==> src/rtl/switch_ctrl_pkg.sv <==
// Shared types and default widths for the photonic-switch sweep counter.
// The sweep direction type exists only when TRIANGLE_SWEEP_EN is defined.
package switch_ctrl_pkg;

  localparam int CNT_W_DEF   = 7;
  localparam int PRESC_W_DEF = 8;

  typedef enum logic {
    ST_IDLE = 1'b0,
    ST_RUN  = 1'b1
  } state_e;

`ifdef TRIANGLE_SWEEP_EN
  typedef enum logic {
    DIR_UP   = 1'b0,
    DIR_DOWN = 1'b1
  } dir_e;
`endif

endpackage

==> src/rtl/tick_prescaler.sv <==
// Divides the clock into one-cycle ticks, one every divider_i+1 enabled cycles.
// clear_i holds the phase counter at zero so a new sweep always starts in phase.
module tick_prescaler #(
  parameter int W = 8
) (
  input  logic         clk_i,
  input  logic         reset_i,
  input  logic         clear_i,
  input  logic         enable_i,
  input  logic [W-1:0] divider_i,
  output logic         tick_o
);

  localparam logic [W-1:0] PCNT_ONE = {{(W-1){1'b0}}, 1'b1};

  logic [W-1:0] pcnt_q;
  logic [W-1:0] pcnt_d;
  logic         tick_s;

  assign tick_s = enable_i && !clear_i && (pcnt_q == divider_i);
  assign tick_o = tick_s;

  // Phase counter next state.
  always_comb begin
    pcnt_d = pcnt_q;
    if (clear_i) begin
      pcnt_d = '0;
    end else if (!enable_i) begin
      pcnt_d = pcnt_q;
    end else if (tick_s) begin
      pcnt_d = '0;
    end else begin
      pcnt_d = pcnt_q + PCNT_ONE;
    end
  end

  // Phase counter register.
  always_ff @(posedge clk_i) begin
    if (reset_i) begin
      pcnt_q <= '0;
    end else begin
      pcnt_q <= pcnt_d;
    end
  end

endmodule

==> src/rtl/switch_sweep_counter.sv <==
// Sweep generator feeding the comparator: count (in_x), active target (in_y), enable.
// Define TRIANGLE_SWEEP_EN to add the up/down sweep; otherwise sawtooth only.
module switch_sweep_counter
  import switch_ctrl_pkg::*;
#(
  parameter int CNT_W   = CNT_W_DEF,
  parameter int PRESC_W = PRESC_W_DEF
) (
  input  logic               counter_clk,
  input  logic               reset,
  input  logic               start,
  input  logic               stop,
  input  logic               one_shot,
  input  logic               triangle,
  input  logic [CNT_W-1:0]   period,
  input  logic [PRESC_W-1:0] prescale,
  input  logic               target_wr,
  input  logic [CNT_W-1:0]   target_in,
  output logic [CNT_W-1:0]   count,
  output logic [CNT_W-1:0]   target,
  output logic               cmp_en,
  output logic               wrap,
  output logic               busy
);

  localparam logic [CNT_W-1:0] CNT_ONE = {{(CNT_W-1){1'b0}}, 1'b1};

  state_e               state_q,    state_d;
  logic [CNT_W-1:0]     count_q,    count_d;
  logic [CNT_W-1:0]     target_q,   target_d;
  logic [CNT_W-1:0]     shadow_q,   shadow_d;
  logic [CNT_W-1:0]     period_q,   period_d;
  logic [PRESC_W-1:0]   presc_q,    presc_d;
  logic                 one_shot_q, one_shot_d;
  logic                 wrap_q,     wrap_d;
  logic                 tick_s;
  logic [CNT_W-1:0]     shadow_sel_s;
  logic [CNT_W-1:0]     step_count_s;
  logic                 step_end_s;
`ifdef TRIANGLE_SWEEP_EN
  logic                 tri_q, tri_d;
  dir_e                 dir_q, dir_d;
  dir_e                 step_dir_s;
`else
  logic                 unused_triangle_s;
  assign unused_triangle_s = triangle;
`endif

  // A write in the same cycle as a target load bypasses the shadow register.
  assign shadow_sel_s = target_wr ? target_in : shadow_q;

  tick_prescaler #(.W(PRESC_W)) u_presc (
    .clk_i     (counter_clk),
    .reset_i   (reset),
    .clear_i   (state_q == ST_IDLE),
    .enable_i  (state_q == ST_RUN),
    .divider_i (presc_q),
    .tick_o    (tick_s)
  );

  // Value the count moves to on a tick, and whether that tick ends the sweep.
  always_comb begin
    step_count_s = count_q + CNT_ONE;
    step_end_s   = 1'b0;
`ifdef TRIANGLE_SWEEP_EN
    step_dir_s   = dir_q;
    if (tri_q && (period_q != '0)) begin
      if (dir_q == DIR_UP) begin
        if (count_q < period_q) begin
          step_count_s = count_q + CNT_ONE;
        end else if (period_q == CNT_ONE) begin
          step_end_s = 1'b1;
        end else begin
          step_count_s = count_q - CNT_ONE;
          step_dir_s   = DIR_DOWN;
        end
      end else begin
        if (count_q > CNT_ONE) begin
          step_count_s = count_q - CNT_ONE;
        end else begin
          step_end_s = 1'b1;
        end
      end
    end else begin
      if (count_q < period_q) begin
        step_count_s = count_q + CNT_ONE;
      end else begin
        step_end_s = 1'b1;
      end
    end
`else
    if (count_q < period_q) begin
      step_count_s = count_q + CNT_ONE;
    end else begin
      step_end_s = 1'b1;
    end
`endif
  end

  // Sweep control: state, count, latched configuration and target loading.
  always_comb begin
    state_d    = state_q;
    count_d    = count_q;
    target_d   = target_q;
    shadow_d   = shadow_sel_s;
    period_d   = period_q;
    presc_d    = presc_q;
    one_shot_d = one_shot_q;
    wrap_d     = 1'b0;
`ifdef TRIANGLE_SWEEP_EN
    tri_d      = tri_q;
    dir_d      = dir_q;
`endif
    case (state_q)
      ST_IDLE: begin
        count_d = '0;
        if (start && !stop) begin
          state_d    = ST_RUN;
          period_d   = period;
          presc_d    = prescale;
          one_shot_d = one_shot;
          target_d   = shadow_sel_s;
`ifdef TRIANGLE_SWEEP_EN
          tri_d      = triangle;
          dir_d      = DIR_UP;
`endif
        end else begin
          state_d = ST_IDLE;
        end
      end
      ST_RUN: begin
        if (stop) begin
          state_d = ST_IDLE;
          count_d = '0;
        end else if (tick_s && step_end_s) begin
          count_d  = '0;
          wrap_d   = 1'b1;
          period_d = period;
          target_d = shadow_sel_s;
`ifdef TRIANGLE_SWEEP_EN
          dir_d    = DIR_UP;
`endif
          state_d  = one_shot_q ? ST_IDLE : ST_RUN;
        end else if (tick_s) begin
          count_d = step_count_s;
`ifdef TRIANGLE_SWEEP_EN
          dir_d   = step_dir_s;
`endif
        end else begin
          count_d = count_q;
        end
      end
      default: begin
        state_d = ST_IDLE;
        count_d = '0;
      end
    endcase
  end

  // State and datapath registers.
  always_ff @(posedge counter_clk) begin
    if (reset) begin
      state_q    <= ST_IDLE;
      count_q    <= '0;
      target_q   <= '0;
      shadow_q   <= '0;
      period_q   <= '0;
      presc_q    <= '0;
      one_shot_q <= 1'b0;
      wrap_q     <= 1'b0;
`ifdef TRIANGLE_SWEEP_EN
      tri_q      <= 1'b0;
      dir_q      <= DIR_UP;
`endif
    end else begin
      state_q    <= state_d;
      count_q    <= count_d;
      target_q   <= target_d;
      shadow_q   <= shadow_d;
      period_q   <= period_d;
      presc_q    <= presc_d;
      one_shot_q <= one_shot_d;
      wrap_q     <= wrap_d;
`ifdef TRIANGLE_SWEEP_EN
      tri_q      <= tri_d;
      dir_q      <= dir_d;
`endif
    end
  end

  assign count  = count_q;
  assign target = target_q;
  assign wrap   = wrap_q;
  assign busy   = (state_q == ST_RUN);
  assign cmp_en = (state_q == ST_RUN);

endmodule
==> config.mk <==
export PLATFORM = ihp-sg13g2
export DESIGN_NAME = switch_sweep_counter
export DESIGN_NICKNAME = d
export VERILOG_FILES = /design/src/rtl/switch_ctrl_pkg.sv /design/src/rtl/tick_prescaler.sv /design/src/rtl/switch_sweep_counter.sv
export SDC_FILE = /design/constraint.sdc
export NUM_CORES = 1
export LEC_CHECK = 0
export ABC_AREA = 1
export BUFFER_PORTS_ARGS = -buffer_cell sg13g2_buf_4
export CAP_MARGIN = 30
export CORE_MARGIN = 20
export CORE_UTILIZATION = 30
export DETAILED_ROUTE_END_ITERATION = 8
export PLACE_DENSITY = 0.55
export SYNTH_ARGS = -nofsm -noshare
export SYNTH_HDL_FRONTEND = slang
export SYNTH_SLANG_ARGS = --single-unit
==> constraint.sdc <==
create_clock -name counter_clk -period 1.15 [get_ports counter_clk]
set_clock_uncertainty 0.15 [all_clocks]
set_input_delay 0.1725 -clock counter_clk [delete_from_list [all_inputs] [get_ports counter_clk]]
set_output_delay 0.1725 -clock counter_clk [all_outputs]
set_load 0.05 [all_outputs]
Yosys cells after proc, flatten, opt, wreduce, memory -nomap -nowiden
Cells that the tools add are included.
{"block": "totals", "reg_bits": 47, "in_bits": 29, "output_inout_bits": 17, "word_cells": 46}
{"block": "classes", "addsub": 2, "order_cmp": 1, "eq_ne": 5, "n_mux": 20, "bitwise_logic": 1, "n_reduce_logical": 8}
{"op": "2-to-1 mux 7 bit", "count": 10}
{"op": "one-hot mux 7 bit (2 select lines)", "count": 3}
{"op": "adder 8 x 1 -> 8 bit (second input constant)", "count": 1}
{"op": "== test 8 bit", "count": 1}
{"op": "adder 7 x 1 -> 7 bit (second input constant)", "count": 1}
{"op": "< comparator 7 bit", "count": 1}
{"op": "2-to-1 mux 1 bit", "count": 6}
{"op": "OR reduction 3 bit", "count": 2}
{"op": "inequality test 2 bit (second input constant)", "count": 2}
{"op": "inequality test 4 x 2 -> 1 bit (second input constant)", "count": 1}
{"op": "logical AND 1 bit", "count": 3}
{"op": "AND reduction 3 bit", "count": 1}
{"op": "inequality test 2 x 1 -> 1 bit (second input constant)", "count": 1}
{"op": "one-hot mux 1 bit (2 select lines)", "count": 1}
{"op": "AND reduction 2 bit", "count": 1}
{"op": "logical NOT 1 bit", "count": 1}
{"op": "inverter 1 bit", "count": 1}

Logic depth before layout (Yosys ltp)
Gate-level depths: netlist of run 1.
{"block": "logic_depth", "depth_word": 6, "ltp_mapped": 14, "mapped_depth_nobuf": 12}

Hierarchy
From an unflattened synthesis of run 1, not the netlist that was laid out.
{"block": "unflattened", "cells_unflattened": 316, "area_unflattened_um2": 4626.6}
{"module": "switch_sweep_counter", "n_inst": 1, "cells_per_inst": 232, "area_per_inst_um2": 3563.3}
{"module": "tick_prescaler", "n_inst": 1, "cells_per_inst": 84, "area_per_inst_um2": 1063.2}

Least setup slack after synthesis of run 1
Ideal clock, no wire load.
{"block": "synth_timing", "path_type": "register to register", "start": "register count_q[2] (netlist: count[2])", "end": "register target_q[5] (netlist: target[5])", "setup_time_ns": 0.118, "arrival_ns": 1.109, "required_time_ns": 0.882, "setup_slack_ns": -0.227, "stages_incl_launch_ff": 15, "path_cell_list": "dfrbpq_1 -> inv_4 -> nor2_1 -> nor2_1 -> nand2_1 -> nand2_1 -> nand2_1 -> nand2_1 -> nand2_2 -> nand3_1 -> buf_4 -> nand2_2 -> buf_8 -> nand2_2 -> nor2b_1"}
{"block": "synth_between", "elab_chain_cells": 5}
{"item": "from (decl)", "line_no": "switch_sweep_counter.sv:29", "source": "logic [CNT_W-1:0] count_q, count_d;"}
{"item": "from (signal assigned)", "line_no": "switch_sweep_counter.sv:177", "source": "count_q <= count_d;"}
{"item": "< comparator 7 bit", "line_no": "switch_sweep_counter.sv:92", "source": "if (count_q < period_q) begin"}
{"item": "2-to-1 mux 1 bit", "line_no": "switch_sweep_counter.sv:92"}
{"item": "logical AND 1 bit", "line_no": "switch_sweep_counter.sv:135", "source": "end else if (tick_s && step_end_s) begin"}
{"item": "inequality test 2 x 1 -> 1 bit (no line)"}
{"item": "AND reduction 3 bit (no line)"}
{"item": "to (signal assigned)", "line_no": "switch_sweep_counter.sv:178", "source": "target_q <= target_d;"}
{"item": "to (decl)", "line_no": "switch_sweep_counter.sv:30", "source": "logic [CNT_W-1:0] target_q, target_d;"}
No other way between the ends.
A chain may end at the register's enable or synchronous reset.

Final worst setup path of run 1
{"block": "layout_timing", "start": "register presc_q[5]", "end": "register target_q[2] (netlist: target[2])"}
{"block": "layout_between", "elab_chain_cells": 5}
{"item": "from (decl)", "line_no": "switch_sweep_counter.sv:33", "source": "logic [PRESC_W-1:0] presc_q, presc_d;"}
{"item": "from (signal assigned)", "line_no": "switch_sweep_counter.sv:181", "source": "presc_q <= presc_d;"}
{"item": "== test 8 bit", "line_no": "tick_prescaler.sv:20", "source": "assign tick_s = enable_i && !clear_i && (pcnt_q == divider_i);"}
{"item": "logical AND 1 bit", "line_no": "tick_prescaler.sv:20"}
{"item": "logical AND 1 bit", "line_no": "switch_sweep_counter.sv:135"}
{"item": "inequality test 2 x 1 -> 1 bit (no line)"}
{"item": "AND reduction 3 bit (no line)"}
No other way between the ends.

==> results.md, run 1 <==
* Status: complete, but fails checks
* Failing checks: negative setup slack
* Leakage dissipation at 0.502 uW
* CP Launch Point: presc_q[5]
* Hold Crit Depth at 3
* Final nets at 521
* DIE WIDTH at 161 um
* Switching share of power at 0.178
* Global-route wire length before repair at 14.1 mm
* Setup Viol. Count Final at 31
* Synth unique cells at 26
* RePlAce Congestion at 0.515
* Slew HR at 0.919
* Gate power share at 0.126
* Maxcap violations at 0
* Initial Utilization at 0.312
* DRC at 0
* R2R depth at 12
* Clock buffer count from CTS at 9
* Num ports at 46
* Metal3 wire len at 3.90 mm
* Root buffer cell: buf_4
* Post-route insts no fill at 497
* Max Fclk at 714 MHz
* Pin count of the biggest net entering global routing at 9
* Crit Reg-Reg Startpoint: presc_q[5]
* Port Buffers at 44
* Critical path endpoint category: flop
* Final hold violations at 0
* GR peak layer: Metal2
* Post-route ant nets at 0
* Class of the worst hold path: primary input to flop
* Setup WS pre-CTS at -0.224 ns
* Worst EP required at 1.11 ns
* Metal3 Usage GRT at 0.0784
* Global route overflow at 0
* Final slew viol count at 0
* Max VDD drop at 0.00872 V
* Die ar. at 26,100 um^2
* Initial drt markers at 63
* Vias at 2,195
* Final Cycle Share at 1.22
* Hold Crit Start: prescale[2]
* Dominant cell by count in the synthesized netlist: dfrbpq_1
* Synth area leader: dfrbpq_1
* Reg-to-reg endpoint: target[2]
* Sink of the worst hold path: presc_q[2]
* WL Metal2 at 4.75 mm
* Clock sink count at 47
* DRT Pass-1 Iters at 4
* Top-area cell type share of the netlist area at 0.520
* Post-layout util at 0.468
* Worst skew pair latency at 0.23 ns
* CTS Buffer Depth at 2
* H-tree levels at 3
* Fin worst setup slack at -0.251 ns
* Syn Area/Cell at 14.8 um^2
* Primary FF master, synth: dfrbpq_1
* Vias in the first global route at 2,421
* Yosys reg bits at 47
* Initial antenna violation count at 0
* Synth Instances at 300
* Least-Margin Pin Slew at 0.203 ns
* Die Ht at 161 um
* CTS tree: built
* Layout cell share with drive strength beyond 1 at 0.310
* Core area at 14,200 um^2
* Crit Path Category: flop to flop
* R2R Setup Slk at -0.25 ns
* Drt total wl at 8.72 mm
* FP Rows at 31
* Final instance area at 6640 um^2
* GR Metal2 Demand/Resource at 0.118
* Clock Power Share at 0.209
* Synth area leaders: dfrbpq_1, nand2_1, nor2_1, nand3_1, o21ai_1
* Metal4 routed WL at 73 um
* Wire per inst at 17.5 um
* Nature of the critical path startpoint: flop
* Total internal power at 2870 uW
* Tapcells at 0
* Worst Path Arrival at 1.36 ns
* Dpl cell area at 5930 um^2
* Dpl hpwl at 6.87 mm
* RSZ-0062 raised after global routing: yes
* Synth warn at 1
* Fin crit period at 1.40 ns
* Power Density at 527 nW/um^2
* Post-synth top cells: dfrbpq_1, nand2_1, nor2_1
* Post-Syn Area at 4430 um^2
* PnR Total Power at 3500 uW
* Worst-path clk slew at 0.05 ns
* Sequential share of power at 0.665
* Placed Cells at 452
* Area growth syn-to-layout at 49.9%
* Total GRT Usage at 0.0479
* Max-fanout violation count at 0
* Sequential area share after synthesis at 0.520
* Psw at 624 uW
* Ant. Diodes at 0
* Metal4 usage at 0
* Crit-path max FO at 5
* Via density at 4.42
metal layers:
layer | vias to the layer above | share of wire
Metal2 | 870 | 0.54
Metal1 | 1314 | -
Metal5 | - | 0
Metal3 | 11 | 0.45
Metal4 | 0 | 0.0084
final cells by class:
class	count	area, um^2
fill	899	7540
sequential	47	2330
multi-input combinational	199	1880
timing repair buffer	148	1650
tie	47	341
inverter	40	252
clock buffer	15	174
clock inverter	1	5.44
worst max-delay path by stage:
stage,to
final,target[2]
after global routing,target[2]
after CTS,target[1]
after detailed placement,target[2]
after global placement,target[1]
after floorplan,target[0]
critical path, cell delays in order, from the launching register on:
cell	delay, ns
dfrbpq_1	0.19
inv_2	0.04
nand2_2	0.03
o21ai_1	0.05
nor2_1	0.08
nand3_1	0.13
nor3_2	0.13
nand3_1	0.14
buf_4	0.12
buf_8	0.08
nand3_1	0.03
nand2_1	0.06
nor2b_1	0.06
power groups by stage:
stage | logic (uW) | registers, uW | clock network, uW
3_5_place_dp | 386 | 2350 | 0
6_report | 441 | 2320 | 730
3_3_place_gp | 382 | 2350 | 0
4_1_cts | 432 | 2320 | 762
5_1_grt | 488 | 2330 | 831
2_1_floorplan | 196 | 2380 | 0
state kept, by name, summed over array words and instances, names as in the netlist:
name            cells
busy                1
count               7
one_shot_q          1
period_q            7
presc_q             8
shadow_q            7
target              7
u_presc.pcnt_q      8
wrap                1
placed cells by master, fill, tap and decap left out, types with 2 or more instances in the layout:
master / netlist / final
buf_1: 9 / 80
buf_4: 2 / 54
tiehi: 1 / 47
nand2_1: 46 / 35
dfrbpq_1: 47 / 32
inv_1: 27 / 26
nand2_2: 15 / 26
nor2_1: 32 / 23
o21ai_1: 20 / 20
nand3_1: 20 / 20
dfrbpq_2: 0 / 15
nand2b_1: 14 / 14
nor2b_1: 14 / 14
inv_2: 12 / 13
nor2_2: 2 / 11
a21oi_1: 14 / 11
dlygate4sd3_1: 0 / 11
buf_2: 1 / 10
nor3_2: 1 / 8
buf_8: 1 / 8
a22oi_1: 4 / 4
nand2b_2: 4 / 4
a21oi_2: 0 / 3
inv_4: 1 / 2
nand3b_1: 2 / 2
per-stage QoR:
step                hold slack (ns)  TNS (ns)
CTS                       0.0000411     -4.77
global route                0.00302     -9.38
floorplan                     0.119     -1.88
global placement              0.134     -4.83
finish                       0.0252     -5.20
detailed placement            0.142     -5.21
what timing repair did:
action                     CTS  global route
hold endpoints to repair    11             2
setup buffers               20             5
resized for setup           37            15
hold buffers                 9             2
pin swaps                   10            11
setup endpoints to repair   39            40
cells by family after synthesis:
group | share of synthesized area
AOI/OAI and AO/OA | 0.0795
xor gates and xnor gates | 0.00328
buffers and inverters | 0.0841
DFF | 0.520
other | 0.00164
and+or+nand+nor | 0.311
Note: power is estimated with default switching activity, not from simulation.
==> run 2, diff against run 1 <==
--- a/config.mk
+++ b/config.mk
@@ -8,8 +8,10 @@
 export ABC_AREA = 1
 export BUFFER_PORTS_ARGS = -buffer_cell sg13g2_buf_4
 export CAP_MARGIN = 30
+export CORE_ASPECT_RATIO = 0.7
 export CORE_MARGIN = 20
 export CORE_UTILIZATION = 30
+export CTS_CLUSTER_SIZE = 7
 export DETAILED_ROUTE_END_ITERATION = 8
 export PLACE_DENSITY = 0.55
 export SYNTH_ARGS = -nofsm -noshare
==> run 2 against run 1 <==
  * Setup slack better by 0.020 ns
  * Critical path type unchanged
  * Power is 9.1% higher
  * Global-route usage hardly changed
  * Sequential power hardly changed
  * Fmax is 1.4% higher
  * Combinational power is 9.5% lower
  * Register-to-register slack better by 0.02 ns
  * Final cell count is 4.8% lower
  * Clock power is 48% higher
  * The flow still finishes with violations (negative setup slack)
  * First-iteration DRC count is 7.9% lower
  * Non-clock buffer count is 24 lower
  * Design area is 4.3% lower
==> results.md, run 2 (same netlist as run 1, synthesis figures left out) <==
* Fin worst setup slack at -0.231 ns (+0.0197 ns)
* Clock sink count at 47 (unchanged)
* Final Cycle Share at 1.20 (-0.0172)
* Port Buffers at 44 (unchanged)
* RePlAce Congestion at 0.506 (-1.7%)
* Vias in the first global route at 2,331 (-3.7%)
* End point of the critical path: target[0]
* Max-fanout violation count at 0 (unchanged)
* Max VDD drop at 0.0121 V (+39%)
* Least-Margin Pin Slew at 0.176 ns (-0.0266 ns)
* Max Fclk at 724 MHz (+1.4%)
* Class of the worst hold path: primary input to flop
* Worst-path clk slew at 0.03 ns (-0.02 ns)
* Initial antenna violation count at 0 (unchanged)
* Final nets at 497 (-4.6%)
* Metal4 usage at 0 (unchanged)
* Metal3 Usage GRT at 0.0857 (+0.00730)
* Worst skew pair latency at 0.17 ns (-0.06 ns)
* Setup WS pre-CTS at -0.259 ns (-0.0354 ns)
* Hold Crit Start: prescale[1]
* Wire per inst at 19.2 um (+9.3%)
* Ant. Diodes at 0 (unchanged)
* DIE WIDTH at 185 um (+15%)
* DRT Pass-1 Iters at 4 (unchanged)
* Post-route ant nets at 0 (unchanged)
* Initial drt markers at 58 (-7.9%)
* FP Rows at 26 (-16%)
* Pin count of the biggest net entering global routing at 9 (unchanged)
* Regs by FF count: presc_q x8, u_presc.pcnt_q x8
* H-tree levels at 3 (unchanged)
* CTS tree: built
* Die Ht at 142 um (-12%)
* Layout cell share with drive strength beyond 1 at 0.283 (-0.0266)
* Hold Crit Depth at 3 (unchanged)
* Failing checks: negative setup slack
* Slew HR at 0.930 (+0.0106)
* RSZ-0062 raised after global routing: yes
* Via density at 4.60 (+4.1%)
* Critical path endpoint category: flop
* Initial Utilization at 0.311 (-0.00159)
* GR Metal2 Demand/Resource at 0.110 (-0.00771)
* PnR Total Power at 3810 uW (+9.1%)
* Final slew viol count at 0 (unchanged)
* Worst Path Arrival at 1.28 ns (-0.08 ns)
* Final hold violations at 0 (unchanged)
* Total GRT Usage at 0.0483 (+0.000395)
* Core area at 14,200 um^2 (+0.51%)
* Setup Viol. Count Final at 30 (-3.2%)
* Global-route wire length before repair at 14.1 mm (about the same)
* Tapcells at 0 (unchanged)
* Crit-path max FO at 7 (+2)
* Drt total wl at 9.07 mm (+4.0%)
* Leakage dissipation at 0.518 uW (+3.1%)
* Worst EP required at 1.05 ns (-0.06 ns)
* Reg-to-reg endpoint: target[0]
* Area growth syn-to-layout at 43.5%
* GR peak layer: Metal2
* Final instance area at 6350 um^2 (-4.3%)
* Sequential cell area at 2330 um^2 (-0.16%)
* Area of the multi-input gates at 1850 um^2 (-2.0%)
* Crit Path Category: flop to flop
* DRC at 0 (unchanged)
* Root buffer cell: buf_8
* Nature of the critical path startpoint: flop
* Fin crit period at 1.38 ns (-0.0197 ns)
* CTS Buffer Depth at 2 (unchanged)
* Vias at 2,174 (-0.96%)
* Global route overflow at 0 (unchanged)
* Dpl hpwl at 7.32 mm (+6.6%)
* R2R depth at 12 (unchanged)
* FILL cells at 928 (+3.2%)
* Dpl cell area at 5820 um^2 (-1.9%)
* Num ports at 46 (unchanged)
* Commonest cells after routing, fill and taps aside: buf_1, buf_4, tiehi, nand2_1, dfrbpq_1
* R2R Setup Slk at -0.23 ns (+0.02 ns)
* Maxcap violations at 0 (unchanged)
* Clock buffer count from CTS at 9 (unchanged)
* CP Launch Point: u_presc.pcnt_q[3]
* Power Density at 601 nW/um^2 (+14%)
* Status: complete, but fails checks
* Crit Reg-Reg Startpoint: u_presc.pcnt_q[3]
* Die ar. at 26,200 um^2 (+0.59%)
* Most common cell after layout, fill and taps aside: buf_1
==> run 2: cell type report <==
type	count	share of cell area
flip-flops and latches	47	0.366
clock buffers	15	0.0403
inverters	40	0.0386
clock inverters	1	0.000857
tie cells	47	0.0537
multi-input cells	199	0.291
repair buffers	124	0.210
==> run 2: worst max-delay path, cell delays in order, from the launching register on <==
cell	delay, ns
dfrbpq_2	0.20
inv_2	0.03
nand2_2	0.03
nand2_2	0.06
nor2_2	0.06
nand3_1	0.13
nor3_2	0.10
nand3_1	0.15
buf_2	0.12
buf_8	0.08
nand3_1	0.04
nand2_1	0.05
nor2b_1	0.07
==> run 2: per-layer routing <==
metal   vias up  wire (um)
Metal1     1265          -
Metal2      893       4760
Metal3       16       4250
Metal4        0         62
Metal5        -          0
==> run 2: how the worst min path moves through the flow <==
stage                             to  slack, ns
final                     presc_q[1]       0.05
after global routing      presc_q[1]       0.04
after CTS                 presc_q[1]       0.04
after detailed placement  one_shot_q       0.15
after global placement    one_shot_q       0.14
after floorplan           one_shot_q       0.12
==> run 2: stage by stage <==
stage | utilization | TNS [ns] | cells | hold slack (ns)
after floorplan | - | -1.88 | 346 | 0.119
after global placement | 0.409 | -6.55 | 445 | 0.142
after detailed placement | 0.409 | -6.49 | 445 | 0.148
after CTS | 0.439 | -5.51 | 469 | 0.0397
after global routing | 0.446 | -9.18 | 473 | 0.0435
final | 0.446 | -5.64 | 473 | 0.0478
==> run 2: what timing repair did <==
item / 4_1_cts / 5_1_grt
gates resized for setup: 17 / 15
endpoints found under the hold margin: 1 / 0
setup endpoints to repair: 31 / 31
setup buffers: 7 / 4
hold buffers: 1 / 0
pin swaps: 2 / 4
==> run 2: power breakdown <==
part | switching [uW] | internal, uW
Sequential | 26.3 | 2310
Combinational | 211 | 188
Clock | 443 | 637
Total | 680 | 3130
==> run 3, diff against run 2 <==
--- a/config.mk
+++ b/config.mk
@@ -10,10 +10,11 @@
 export CAP_MARGIN = 30
 export CORE_ASPECT_RATIO = 0.7
 export CORE_MARGIN = 20
-export CORE_UTILIZATION = 30
+export CORE_UTILIZATION = 47
 export CTS_CLUSTER_SIZE = 7
 export DETAILED_ROUTE_END_ITERATION = 8
-export PLACE_DENSITY = 0.55
+export HOLD_SLACK_MARGIN = 0.05
+export PLACE_DENSITY = 0.78
 export SYNTH_ARGS = -nofsm -noshare
 export SYNTH_HDL_FRONTEND = slang
 export SYNTH_SLANG_ARGS = --single-unit
==> run 3 against run 2 <==
  * The flow still finishes with violations (negative setup slack)
  * Register-to-register slack lost 0.13 ns
  * Via count increased by 12%
  * Design area rose by 6.2%
  * Final cell count increased by 5.1%
  * Clock power fell by 33%
  * Core utilization increased by 33 points
  * Combinational power up 20%
  * Sequential cell count stayed put
  * Non-clock buffer count increased by 24
  * Global-route usage is 2.3 points higher
  * Critical path type unchanged
  * Critical endpoint is now period_q[2]
==> results.md, run 3 (same netlist as run 1, synthesis figures left out) <==
* Status: complete, but fails checks
* Failing checks: negative setup slack
* Pin count of the biggest net entering global routing at 9 (unchanged)
* Crit Reg-Reg Startpoint: u_presc.pcnt_q[2]
* Sequential cell area at 2330 um^2 (unchanged)
* Placed Cells at 448 (+0.67%)
* R2R Setup Slk at -0.37 ns (-0.13 ns)
* Fin crit period at 1.52 ns (+0.134 ns)
* Critical path endpoint category: flop
* WP depth at 12 (unchanged)
* PnR Total Power at 3530 uW (-7.5%)
* Initial drt markers at 112 (+93%)
* RePlAce Congestion at 0.490 (-3.2%)
* WP buf/inv at 3 (unchanged)
* Post-layout util at 0.771 (+0.326)
* Dpl cell area at 5940 um^2 (+2.0%)
* Regs by FF count: presc_q x8, u_presc.pcnt_q x8
* Drt total wl at 9.91 mm (+9.2%)
* Num ports at 46 (unchanged)
* Least-Margin Pin Slew at 0.158 ns (-0.0182 ns)
* Global-route wire length before repair at 15.0 mm (+7.0%)
* Final slew viol count at 0 (unchanged)
* Vias in the first global route at 2,503 (+7.4%)
* DIE WIDTH at 156 um (-16%)
* FP Rows at 20 (-23%)
* Final instance area at 6750 um^2 (+6.2%)
* Power Density at 523 nW/um^2 (-13%)
* Area growth syn-to-layout at 52.4%
* Tapcells at 0 (unchanged)
* Final nets at 521 (+4.8%)
* Port Buffers at 44 (unchanged)
* Total internal power at 2890 uW (-7.8%)
* Most common cell after layout, fill and taps aside: buf_1
* Slew HR at 0.937 (+0.00727)
* Metal4 routed WL at 472 um (+660%)
* Vias at 2,438 (+12%)
* Area of the multi-input gates at 1890 um^2 (+2.3%)
* Initial Utilization at 0.506 (+0.195)
* Root buffer cell: buf_4
* CP delay by family, top: simple AND/OR/NAND/NOR gates
* Clock sink count at 47 (unchanged)
* Via density at 4.91 (+6.7%)
* Metal3 wire len at 3.93 mm (-7.4%)
* Leakage dissipation at 0.180 uW (-65%)
* Fin worst setup slack at -0.365 ns (-0.134 ns)
* Die Ht at 121 um (-14%)
* Final hold violations at 0 (unchanged)
* Post-route insts no fill at 497 (+5.1%)
* Class of the worst hold path: primary input to flop
* DRC at 0 (unchanged)
* DRT Pass-1 Iters at 4 (unchanged)
* H-tree levels at 3 (unchanged)
* Crit Path Category: flop to flop
* Psw at 638 uW (-6.1%)
* Max-fanout violation count at 0 (unchanged)
* Core area at 8750 um^2 (-39%)
* Largest stage delay, worst path at 0.21 ns (about the same)
* CTS tree: built
* Worst-path cell with the longest stage delay: dfrbpq_2
* Cell chain of the critical path: inv_2, nand2_2, nand2_2, nor2_2, nand3_1, nor3_2, nand3_1, buf_1, nand2_2, buf_8, nand2b_1, nor2b_1
* CP Launch Point: u_presc.pcnt_q[2]
* WL Metal2 at 5.50 mm (+15%)
* Wire per inst at 19.9 um (+3.9%)
* CTS Buffer Depth at 2 (unchanged)
* Crit-path max FO at 8 (+1)
* Total GRT Usage at 0.0714 (+0.0232)
* Layout cell share with drive strength beyond 1 at 0.310 (+0.0266)
* Worst skew pair latency at 0.24 ns (+0.07 ns)
* Critical path's most frequent cell: nand2_2
* End point of the critical path: period_q[2]
* Max VDD drop at 0.00828 V (-32%)
* Dpl hpwl at 6.95 mm (-5.1%)
* Maxcap violations at 0 (unchanged)
* Nature of the critical path startpoint: flop
* Max Fclk at 660 MHz (-8.9%)
* Commonest cells after routing, fill and taps aside: buf_1, buf_4, tiehi, dfrbpq_1, nand2_1
* Clock Power Share at 0.205 (-0.078)
* Sequential share of power at 0.659 (+0.047)
* Final Hold Slack at 0.0552 ns (+0.00744 ns)
* Global route overflow at 0 (unchanged)
* Clock buffer count from CTS at 9 (unchanged)
* Gate power share at 0.136 (+0.031)
* R2R depth at 12 (unchanged)
* Post-route ant nets at 0 (unchanged)
* Setup Viol. Count Final at 31 (+3.3%)
* RSZ-0062 raised after global routing: yes
* Hold Crit Depth at 4 (+1)
* Ant. Diodes at 0 (unchanged)
* Worst EP required at 1.12 ns (+0.07 ns)
* FILL cells at 369 (-60%)
* Switching share of power at 0.181 (+0.00259)
* Reg-to-reg endpoint: period_q[2]
* Worst Path Arrival at 1.49 ns (+0.21 ns)
* Final Cycle Share at 1.32 (+0.117)
* Worst-path clk slew at 0.05 ns (+0.02 ns)
* Die ar. at 18,900 um^2 (-28%)
* Initial antenna violation count at 0 (unchanged)
==> run 3: cell count changes in the layout (fill, tap and decap cells not counted), sizes merged <==
cell         previous run  this run
buf                   138       144
dlygate4sd3             1        19
==> run 3: worst min-delay path: cells and delay by family <==
kind / cells / cell delay (ns)
and+or+nand+nor: 2 / 0.11
buffers and inverters: 1 / 0.05
AOI/OAI and AO/OA: 1 / 0.07
==> run 3: layout make-up <==
cell class / count / area share
sequential: 47 / 0.345
multi-input combinational: 199 / 0.280
timing repair buffer: 148 / 0.261
tie: 47 / 0.0506
inverter: 40 / 0.0368
clock buffer: 15 / 0.0258
clock inverter: 1 / 0.000807
==> run 3: through the flow <==
step | setup TNS [ns] | setup slack [ns]
6_report | -7.91 | -0.365
5_1_grt | -10.23 | -0.431
4_1_cts | -4.94 | -0.238
3_5_place_dp | -4.49 | -0.237
3_3_place_gp | -3.16 | -0.182
2_1_floorplan | -1.88 | -0.138
==> run 3: what timing repair did <==
action                                  4_1_cts  5_1_grt
hold endpoints to repair                     21        0
hold buffers                                 19        0
gates resized for setup                      26       20
endpoints found under the setup margin       37       37
pin swaps                                     8       11
setup buffers                                12        9
==> run 3: layer usage <==
metal / share of wire / global-route usage
Metal2: 0.56 / 0.186
Metal3: 0.40 / 0.109
Metal4: 0.048 / 0.00126
Metal5: 0.00020 / 0
==> run 3: power groups by stage <==
stage | Clock, uW | Sequential (uW) | Combinational [uW]
floorplan | 0 | 2380 | 196
global placement | 0 | 2350 | 381
detailed placement | 0 | 2350 | 390
CTS | 734 | 2330 | 447
global route | 812 | 2330 | 522
finish | 724 | 2330 | 478
==> run 3: how the worst min path moves through the flow <==
stage / from / to / slack, ns
finish: target_in[1] / shadow_q[1] / 0.06
global route: target_in[1] / shadow_q[1] / 0.05
CTS: target_in[3] / shadow_q[3] / 0.05
detailed placement: one_shot_q / one_shot_q / 0.16
global placement: one_shot_q / one_shot_q / 0.15
floorplan: one_shot_q / one_shot_q / 0.12
